<file path="src/rtl/reg_in_fifo.sv">
// Input-port receive stage: valid/ready producer side feeding a small FIFO that
// delivers one word per IN instruction into stage x2. Optional macro REG_IN_BYPASS_EN.
module reg_in_fifo #(
  parameter int DATA_W = 16,
  parameter int DEPTH  = 4,
  parameter int ADDR_W = $clog2(DEPTH)
) (
  input  logic              clock,
  input  logic              reset_n,
  input  logic [DATA_W-1:0] datain,
  input  logic              datainv,
  output logic              datainrdy,
  input  logic              rdreqx1,
  input  logic              stalled,
  output logic [DATA_W-1:0] datainx2,
  output logic              datainvx2,
  output logic              starvex2,
  output logic [ADDR_W:0]   levelx
);

  localparam logic [ADDR_W:0]   CNT_ONE  = (ADDR_W+1)'(1);
  localparam logic [ADDR_W:0]   CNT_FULL = (ADDR_W+1)'(DEPTH);
  localparam logic [ADDR_W-1:0] PTR_ONE  = ADDR_W'(1);

  logic [DATA_W-1:0] mem [DEPTH];
  logic [ADDR_W-1:0] wr_ptr, rd_ptr;
  logic [ADDR_W:0]   count, count_next;
  logic              push, pop_req, pop, bypass, wr_en, empty;

  always_comb begin
    empty   = (count == '0);
    push    = datainv && datainrdy;
    pop_req = rdreqx1 && !stalled;
    pop     = pop_req && !empty;
`ifdef REG_IN_BYPASS_EN
    // Empty FIFO with a coinciding push and request: forward datain, skip the write.
    bypass  = pop_req && empty && push;
`else
    bypass  = 1'b0;
`endif
    wr_en   = push && !bypass;
    unique case ({wr_en, pop})
      2'b10:   count_next = count + CNT_ONE;
      2'b01:   count_next = count - CNT_ONE;
      default: count_next = count;
    endcase
  end

  always_ff @(posedge clock) begin
    if (wr_en) mem[wr_ptr] <= datain;
  end

  always_ff @(posedge clock or negedge reset_n) begin
    if (!reset_n) begin
      wr_ptr    <= '0;
      rd_ptr    <= '0;
      count     <= '0;
      datainrdy <= 1'b0;
      datainx2  <= '0;
      datainvx2 <= 1'b0;
      starvex2  <= 1'b0;
    end else begin
      if (wr_en) wr_ptr <= wr_ptr + PTR_ONE;
      if (pop)   rd_ptr <= rd_ptr + PTR_ONE;
      count     <= count_next;
      datainrdy <= (count_next < CNT_FULL);
      // While stalled all x2 outputs freeze; pop is already blocked via pop_req.
      if (!stalled) begin
        datainvx2 <= pop || bypass;
        starvex2  <= pop_req && !pop && !bypass;
        if (pop)         datainx2 <= mem[rd_ptr];
        else if (bypass) datainx2 <= datain;
      end
    end
  end

  assign levelx = count;

endmodule

</file>
<file path="config.mk">
export PLATFORM = asap7
export DESIGN_NAME = reg_in_fifo
export DESIGN_NICKNAME = d
export VERILOG_FILES = /design/src/rtl/reg_in_fifo.sv
export SDC_FILE = /design/constraint.sdc
export NUM_CORES = 1
export LEC_CHECK = 0
export BUFFER_PORTS_ARGS = -buffer_cell BUFx4_ASAP7_75t_R
export CAP_MARGIN = 20
export CORE_AREA = 1.5 1.5 11.6 11.8
export CORNER = WC
export CTS_BUF_LIST = BUFx4_ASAP7_75t_R BUFx8_ASAP7_75t_R
export DETAILED_ROUTE_END_ITERATION = 12
export DIE_AREA = 0 0 13.1 13.3
export HOLD_SLACK_MARGIN = 15.0
export PLACE_DENSITY = 0.8
export SLEW_MARGIN = 20
export SYNTH_ARGS = -nofsm -noshare
export SYNTH_HDL_FRONTEND = slang
export SYNTH_SLANG_ARGS = --single-unit
</file>
<file path="constraint.sdc">
# times in ps, capacitances in fF
create_clock -name clock -period 430 [get_ports clock]
set_input_delay 21.5 -clock clock [delete_from_list [all_inputs] [get_ports clock]]
set_output_delay 21.5 -clock clock [all_outputs]
set_load 2 [all_outputs]
</file>
<file path="asap7_excerpts/config.mk">
# Some lines of asap7/config.mk
# A value set with ?= is a default, which the design's own settings replace.
export DONT_USE_CELLS          = *x1p*_ASAP7* *xp*_ASAP7*
export DONT_USE_CELLS          += SDF* ICG*
export IO_PLACER_H             ?= M4
export IO_PLACER_V             ?= M5
export MIN_ROUTING_LAYER       ?= M2
export MIN_CLK_ROUTING_LAYER   ?= M4
export MAX_ROUTING_LAYER       ?= M7
</file>
<file path="asap7_excerpts/tech.lef">
# Some lines of asap7/lef/asap7_tech_1x_201209.lef
LAYER M1
  TYPE ROUTING ;
  DIRECTION VERTICAL ;
  PITCH 0.036 ;
  WIDTH 0.018 ;
END M1
LAYER M2
  TYPE ROUTING ;
  DIRECTION HORIZONTAL ;
  WIDTH 0.018 ;
  PITCH 0.045 0.036 ;
END M2
LAYER M3
  TYPE ROUTING ;
  DIRECTION VERTICAL ;
  PITCH 0.036 ;
  WIDTH 0.018 ;
END M3
LAYER M4
  TYPE ROUTING ;
  DIRECTION HORIZONTAL ;
  PITCH 0.048 ;
  WIDTH 0.024 ;
END M4
LAYER M5
  TYPE ROUTING ;
  DIRECTION VERTICAL ;
  PITCH 0.048 ;
  WIDTH 0.024 ;
END M5
LAYER M6
  TYPE ROUTING ;
  DIRECTION HORIZONTAL ;
  PITCH 0.064 ;
  WIDTH 0.032 ;
END M6
LAYER M7
  TYPE ROUTING ;
  DIRECTION VERTICAL ;
  PITCH 0.064 ;
  WIDTH 0.032 ;
  TYPE ROUTING ;
  DIRECTION VERTICAL ;
END M7
# Some lines of asap7/lef/asap7sc7p5t_28_R_1x_220121a.lef
SITE asap7sc7p5t
  CLASS CORE ;
  SIZE 0.054 BY 0.270 ;
END asap7sc7p5t
</file>
<file path="asap7_excerpts/setRC.tcl">
# Some lines of asap7/setRC.tcl
# Resistance in kohm and capacitance in fF, per um of wire. Final timing uses extracted values instead.
set_layer_rc -layer M2 -resistance 4.62311E-02 -capacitance 1.84542E-01
set_layer_rc -layer M3 -resistance 3.63251E-02 -capacitance 1.53955E-01
set_layer_rc -layer M4 -resistance 2.03083E-02 -capacitance 1.89434E-01
set_layer_rc -layer M5 -resistance 1.93005E-02 -capacitance 1.71593E-01
set_layer_rc -layer M6 -resistance 1.18619E-02 -capacitance 1.76146E-01
set_layer_rc -layer M7 -resistance 1.25311E-02 -capacitance 1.47030E-01
set_wire_rc -signal -resistance 3.23151E-02 -capacitance 1.73323E-01
set_wire_rc -clock -resistance 5.13971E-02 -capacitance 1.44549E-01
</file>
<file path="asap7_excerpts/cells.lib">
/* Parts of the Liberty data used for synthesis and timing (excerpt, values as in the source). It
   holds, for a selection of cell families, the type with the most instances after synthesis. Some
   cells of the worst setup path after layout are included. Some of that path's arcs have their
   delay table, with only the index points near the path's slews and loads. Of an arc's conditions,
   only those that set its delay on the path are kept. All files have the units and conditions of
   the first. Everything else is left out. */
/* asap7/lib/NLDM/asap7sc7p5t_AO_RVT_SS_nldm_211120.lib.gz */
library (asap7sc7p5t_AO_RVT_SS_nldm_211120) {
  delay_model : table_lookup;
  capacitive_load_unit (1,ff);
  leakage_power_unit : "1pW";
  time_unit : "1ps";
  voltage_unit : "1V";
  input_threshold_pct_fall : 50;
  input_threshold_pct_rise : 50;
  nom_temperature : 100;
  nom_voltage : 0.63;
  output_threshold_pct_fall : 50;
  output_threshold_pct_rise : 50;
  slew_lower_threshold_pct_fall : 10;
  slew_lower_threshold_pct_rise : 10;
  slew_upper_threshold_pct_fall : 90;
  slew_upper_threshold_pct_rise : 90;
  operating_conditions (PVT_0P63V_100C) {
    process : 1;
    temperature : 100;
    voltage : 0.63;
  }
  cell (AO21x1_ASAP7_75t_R) {
    area : 0.08748;
    leakage_power () {
      value : 1595.57;
    }
    pin (Y) {
      direction : output;
      function : "(A1 * A2) + (B)";
    }
    pin (A1) {
      direction : input;
      capacitance : 0.514506;
    }
    pin (A2) {
      direction : input;
      capacitance : 0.528252;
    }
    pin (B) {
      direction : input;
      capacitance : 0.529141;
    }
  }
}
/* asap7/lib/NLDM/asap7sc7p5t_INVBUF_RVT_SS_nldm_220122.lib.gz */
library (asap7sc7p5t_INVBUF_RVT_SS_nldm_211120) {
  lu_table_template (delay_template_7x7_x1) {
    variable_1 : input_net_transition;
    variable_2 : total_output_net_capacitance;
  }
  cell (BUFx3_ASAP7_75t_R) {
    area : 0.08748;
    pin (Y) {
      direction : output;
      function : "A";
      timing () {
        related_pin : "A";
        timing_sense : positive_unate;
        timing_type : combinational;
        cell_rise (delay_template_7x7_x1) {
          index_1 ("10, 20, 40");
          index_2 ("23.04, 46.08");
          values ( \
            "71.3093, 120.657", \
            "75.0318, 124.384", \
            "81.7746, 131.14" \
          );
        }
      }
    }
    pin (A) {
      direction : input;
      capacitance : 0.587707;
    }
  }
  cell (INVx1_ASAP7_75t_R) {
    area : 0.04374;
    leakage_power () {
      value : 707.158;
    }
    pin (Y) {
      direction : output;
      function : "!A";
    }
    pin (A) {
      direction : input;
      capacitance : 0.578766;
    }
  }
}
/* asap7/lib/NLDM/asap7sc7p5t_OA_RVT_SS_nldm_211120.lib.gz */
library (asap7sc7p5t_OA_RVT_SS_nldm_211120) {
  lu_table_template (delay_template_7x7_x1) {
    variable_1 : input_net_transition;
    variable_2 : total_output_net_capacitance;
  }
  cell (OA211x2_ASAP7_75t_R) {
    area : 0.11664;
    pin (Y) {
      direction : output;
      function : "(A1 * B * C) + (A2 * B * C)";
      timing () {
        related_pin : "B";
        timing_sense : positive_unate;
        timing_type : combinational;
        when : "(A1 * A2 * C)";
        cell_fall (delay_template_7x7_x1) {
          index_1 ("20, 40, 80");
          index_2 ("1.44, 2.88");
          values ( \
            "57.5715, 63.7942", \
            "64.5959, 70.8144", \
            "79.7972, 85.8514" \
          );
        }
      }
    }
    pin (A1) {
      direction : input;
      capacitance : 0.452518;
    }
    pin (A2) {
      direction : input;
      capacitance : 0.481403;
    }
    pin (B) {
      direction : input;
      capacitance : 0.364942;
    }
    pin (C) {
      direction : input;
      capacitance : 0.375156;
    }
  }
  cell (OA21x2_ASAP7_75t_R) {
    area : 0.10206;
    leakage_power () {
      value : 2495.68;
    }
    pin (Y) {
      direction : output;
      function : "(A1 * B) + (A2 * B)";
      timing () {
        related_pin : "B";
        timing_sense : positive_unate;
        timing_type : combinational;
        when : "(A1 * !A2)";
        cell_fall (delay_template_7x7_x1) {
          index_1 ("10, 20, 40");
          index_2 ("1.44, 2.88, 5.76");
          values ( \
            "26.643, 31.1295, 38.8608", \
            "30.3804, 34.8714, 42.6134", \
            "37.3183, 41.8519, 49.6834" \
          );
        }
      }
    }
    pin (A1) {
      direction : input;
      capacitance : 0.513005;
    }
    pin (A2) {
      direction : input;
      capacitance : 0.542924;
    }
    pin (B) {
      direction : input;
      capacitance : 0.531608;
    }
  }
}
/* asap7/lib/NLDM/asap7sc7p5t_SEQ_RVT_SS_nldm_220123.lib */
library (asap7sc7p5t_SEQ_RVT_SS_nldm_220123) {
  lu_table_template (delay_template_7x7) {
    variable_1 : input_net_transition;
    variable_2 : total_output_net_capacitance;
  }
  cell (DFFASRHQNx1_ASAP7_75t_R) {
    area : 0.37908;
    pin (QN) {
      direction : output;
      function : "IQN";
      timing () {
        related_pin : "CLK";
        timing_sense : non_unate;
        timing_type : rising_edge;
        cell_rise (delay_template_7x7) {
          index_1 ("40, 80, 160");
          index_2 ("0.72, 1.44");
          values ( \
            "87.9139, 96.0466", \
            "98.813, 106.946", \
            "114.235, 122.371" \
          );
        }
      }
    }
    pin (CLK) {
      direction : input;
      capacitance : 0.433982;
    }
    pin (D) {
      direction : input;
      capacitance : 0.527811;
    }
    pin (RESETN) {
      direction : input;
      capacitance : 0.704025;
    }
    pin (SETN) {
      direction : input;
      capacitance : 1.02641;
    }
    ff (IQN,IQNN) {
      clear : "!SETN";
      clocked_on : "CLK";
      next_state : "!D";
      preset : "!RESETN";
    }
  }
  cell (DFFHQNx1_ASAP7_75t_R) {
    area : 0.2916;
    leakage_power () {
      value : 3148.24;
    }
    pin (QN) {
      direction : output;
      function : "IQN";
    }
    pin (CLK) {
      direction : input;
      capacitance : 0.446638;
    }
    pin (D) {
      direction : input;
      capacitance : 0.524726;
    }
    ff (IQN,IQNN) {
      clocked_on : "CLK";
      next_state : "!D";
    }
  }
}
/* asap7/lib/NLDM/asap7sc7p5t_SIMPLE_RVT_SS_nldm_211120.lib.gz */
library (asap7sc7p5t_SIMPLE_RVT_SS_nldm_211120) {
  lu_table_template (delay_template_7x7_x1) {
    variable_1 : input_net_transition;
    variable_2 : total_output_net_capacitance;
  }
  cell (NAND2x1_ASAP7_75t_R) {
    area : 0.08748;
    leakage_power () {
      value : 1019.9;
    }
    pin (Y) {
      direction : output;
      function : "(!A) + (!B)";
      timing () {
        related_pin : "B";
        timing_sense : negative_unate;
        timing_type : combinational;
        cell_fall (delay_template_7x7_x1) {
          index_1 ("80, 160");
          index_2 ("0.72, 1.44, 2.88");
          values ( \
            "22.5577, 29.4689, 40.4363", \
            "28.3729, 38.0318, 53.0942" \
          );
        }
      }
    }
    pin (A) {
      direction : input;
      capacitance : 0.924899;
    }
    pin (B) {
      direction : input;
      capacitance : 0.924444;
    }
  }
  cell (OR3x1_ASAP7_75t_R) {
    area : 0.08748;
    pin (Y) {
      direction : output;
      function : "(A) + (B) + (C)";
      timing () {
        related_pin : "C";
        timing_sense : positive_unate;
        timing_type : combinational;
        cell_fall (delay_template_7x7_x1) {
          index_1 ("10, 20, 40, 80");
          index_2 ("0.72, 1.44, 2.88, 5.76");
          values ( \
            "44.2832, 49.8127, 58.8612, 74.3498", \
            "46.2898, 51.8108, 60.8392, 76.32", \
            "49.9615, 55.4759, 64.4735, 79.9924", \
            "55.8616, 61.5917, 70.8082, 86.4769" \
          );
        }
      }
    }
    pin (A) {
      direction : input;
      capacitance : 0.549179;
    }
    pin (B) {
      direction : input;
      capacitance : 0.510903;
    }
    pin (C) {
      direction : input;
      capacitance : 0.511424;
    }
  }
}
</file>
### Use of the excerpt's cells after synthesis

Instances and area:

| cell | count | area of all instances (µm²) |
|---|---|---|
| NAND2x1 | 83 | 7.261 |
| OA21x2 | 66 | 6.736 |
| DFFHQNx1 | 64 | 18.662 |
| INVx1 | 59 | 2.581 |
| OA211x2 | 34 | 3.966 |
| DFFASRHQNx1 | 26 | 9.856 |
| AO21x1 | 19 | 1.662 |
| OR3x1 | 16 | 1.400 |
| BUFx3 | 10 | 0.875 |
| other types (16) | 61 | 5.978 |
| total | 438 | 58.976 |

### Slew, load and delay along the final worst setup path

With extracted wires. A load is pins plus wire; the timer also models wire resistance, so a delay can differ from the table's value at that load.

| start of the path | value |
|---|---|
| path type | register to register |
| clock arrival at the launching flip-flop | 92.5 ps |

Arc by arc:

| cell | timing arc | transitions | input wire delay (ps) | slew at the input (ps) | load capacitance (fF) | arc delay (ps) |
|---|---|---|---|---|---|---|
| DFFASRHQNx1 | CLK->QN | rise->rise | 0.0 | 40.2 | 1.27 | 94.2 |
| BUFx3 | A->Y | rise->rise | 0.1 | 38.5 | 29.20 | 89.3 |
| NAND2x1 | B->Y | rise->fall | 10.8 | 158.8 | 0.42 | 24.3 |
| OA211x2 | B->Y | fall->fall | 0.0 | 33.8 | 0.68 | 59.1 |
| OR3x1 | C->Y | fall->fall | 0.1 | 21.4 | 1.60 | 52.9 |
| OA21x2 | B->Y | fall->fall | 0.4 | 30.0 | 0.65 | 31.4 |

| end of the path | value |
|---|---|
| data arrival time | 455.2 ps |
| data required time | 519.3 ps |
| setup slack | 64.1 ps |

==> run summary <==
run status: finished, final reports clean
# IOs: 43
Inserted Clock Buffers: 9
DP Wirelength: 672 um
Post-Syn Instances: 438
Layout Cells excl Fill: 620
Max IR drop VDD: 0.00513 V
n_diodes: 0
gpl congestion: 0.517
average footprint of a synthesized cell: 0.135 sq um
Fmax achieved: 2.73 GHz
top-count cell post-synth: NAND2x1
post-route setup TNS: 0 ps
row count: 37
CP Launch Type: flip-flop
gr usage total: 7.36%
leak pwr: 714 nW
clock power share: 11.1%
placed cell areas: 65.4 sq um
unrepaired setup endpoints after global routing: no
post-cts resize count: 0
Slowest-stage cell, CP: DFFASRHQNx1
Post-synth ARST share: 28.9%
HP Class: primary input to flip-flop
Clock Skews: 6.89 ps
# hold bufs at CTS: 39
register area: 28.5 sq um
Pwr per Cell Area: 14400 nW/um^2
Seq cells post-synth: 90
combinational power share: 46.5%
DR iter-0 viols: 78
vias per cell: 6.47
worst stage delay on the critical path: 94 ps
post-layout net count: 562
area leader, netlist: DFFHQNx1
Total Routed Length: 1.01 mm
Final Cell Area: 69.9 sq um
area grow syn2layout: 18.5%
Worst-path clk slew: 43 ps
Starting Density: 58.8%
P_int: 675 uW
Final WS setup: 64.1 ps
largest cells by area after synthesis: DFFHQNx1 32%, DFFASRHQNx1 17%, NAND2x1 12%, OA21x2 11%, OA211x2 6.7%
grt total ovfl: 0
Post-CTS Setup Inserts: 0
Setup violations, final: 0
Synth top area share: 31.6%
clk sinks: 90
post-place setup slack: 72.4 ps
Wirelength per Cell: 1.64 um
cell area after synthesis: 59.0 sq um
crit path cell chain: BUFx3 -> NAND2x1 -> OA211x2 -> OR3x1 -> OA21x2
Worst setup EP type: flip-flop
Die Width: 13.1 um
clock buffer depth: 2
number of fill cells in the layout: 548
vias in the first global route: 3729
DR vias: 4010
remaining antenna violation count after routing: 0
Slew Viols, Final: 0
DRC errors left: 0
drt first pass iters: 4
multi-input logic area: 25.6 sq um
Worst Tran Pin Value: 186 ps
DP Cell Count: 565
Port Buffers: 42
switching power: 331 uW
TritonCTS clock tree: done
largest net degree at the start of global routing: 37
final period utilization: 85.1%
sequential fraction of the synthesis area: 48.4%
max_cap viols: 0
worst-skew pair later-pin latency: 94 ps
Worst EP required: 519 ps
Die ar.: 174 sq um
crit-path max FO: 36
Most used DFF post-synth: DFFHQNx1
Yosys warning count: 1
sw frac: 32.9%
Die H: 13.3 um
Worst Path Arrival: 455 ps
synth cell count leaders: 83 x NAND2x1, 66 x OA21x2, 64 x DFFHQNx1, 59 x INVx1, 34 x OA211x2
Final Hold Viols: 0
Seq pwr share: 42.3%
Slew headroom: 41.8%
synth unique cells: 25
fraction of layout cells with a size suffix above 1: 40.5%
first-pass GRT wire length: 1.69 mm
CTS root buf: BUFx4
H-tree lvl count: 3
Worst Setup Path Type: flip-flop to flip-flop
Core ar.: 100 sq um
fin crit period: 366 ps
==> worst max-delay path, delay by kind of cell, from the launching register on <==
kind / cells / cell delay [ps]
compound gates: 2 / 90
flops: 1 / 94
buf+inv: 1 / 89
simple gates: 2 / 77
==> through the flow <==
stage	utilization, %	hold WS, ps	total power [mW]
after floorplan	-	-6.75	0.824
after global placement	65.1	47.1	0.890
after detailed placement	65.1	47.6	0.898
after CTS	69.6	23.3	1.01
after global routing	69.6	20.1	1.04
final	69.6	24.8	1.01
==> power by group through the flow <==
stage                     Combinational, mW  Clock, mW  Sequential, mW
after detailed placement              0.463          0           0.434
after global routing                  0.494      0.119           0.432
after global placement                0.457          0           0.433
final                                 0.468      0.112           0.426
after floorplan                       0.392          0           0.432
after CTS                             0.470      0.113           0.426
==> per-layer routing <==
layer	vias to the layer above	GRT usage [%]	wire length [um]
M6	0	0	0
M1	1610	-	-
M3	206	14.2	485
M5	0	1.99	24
M2	2166	17.8	412
M7	-	0	0
M4	28	2.05	92
==> state kept, by name, indices dropped and copies added (netlist names) <==
register   flops
datainrdy      1
datainvx2      1
datainx2      16
levelx         3
mem           64
rd_ptr         2
starvex2       1
wr_ptr         2
==> final cells by class <==
| class | count | share of cell area (%) |
|---|---|---|
| Clock buffer | 11 | 1.71 |
| Sequential cell | 90 | 40.8 |
| Tap cell | 74 | 3.09 |
| Timing Repair Buffer | 93 | 11.7 |
| Clock inverter | 5 | 0.689 |
| Tie cell | 26 | 1.63 |
| Inverter | 60 | 3.80 |
| Multi-Input combinational cell | 261 | 36.6 |
==> worst paths after layout <==
check                                      startpoint                       to  slack (ps)  cells after the start
worst max-delay path            rd_ptr[1]$_DFFE_PN0P_  datainx2[8]$_DFFE_PN0P_          64                      5
worst min-delay path                        datain[9]      mem[0][9]$_DFFE_PP_          25                      4
worst max register to register  rd_ptr[1]$_DFFE_PN0P_  datainx2[8]$_DFFE_PN0P_          64                      5
worst min register to register    mem[3][5]$_DFFE_PP_      mem[3][5]$_DFFE_PP_          98                      2
max in group asynchronous                     reset_n  datainx2[5]$_DFFE_PN0P_         349                      4
min in group asynchronous                     reset_n  datainx2[3]$_DFFE_PN0P_          26                      4
==> cell usage in the layout (no fill, tap or decap), drive strengths merged, types with 17 or more instances in the layout <==
| cell type | count |
|---|---|
| DFFHQN | 64 |
| DFFASRHQN | 26 |
| BUF | 104 |
| AO21 | 19 |
| NAND2 | 83 |
| OA21 | 66 |
| TIEHI | 26 |
| OR3 | 17 |
| INV | 65 |
| OA211 | 34 |
==> cells by family after synthesis <==
family / count (synthesis) / synth area share (%)
AOI/OAI and AO/OA: 121 / 21.4
xor gates and xnor gates: 6 / 1.63
buffers and inverters: 86 / 8.21
DFF: 90 / 48.4
other: 1 / 0.0742
and+or+nand+nor: 134 / 20.3
Note: power is estimated with default switching activity, not from simulation.
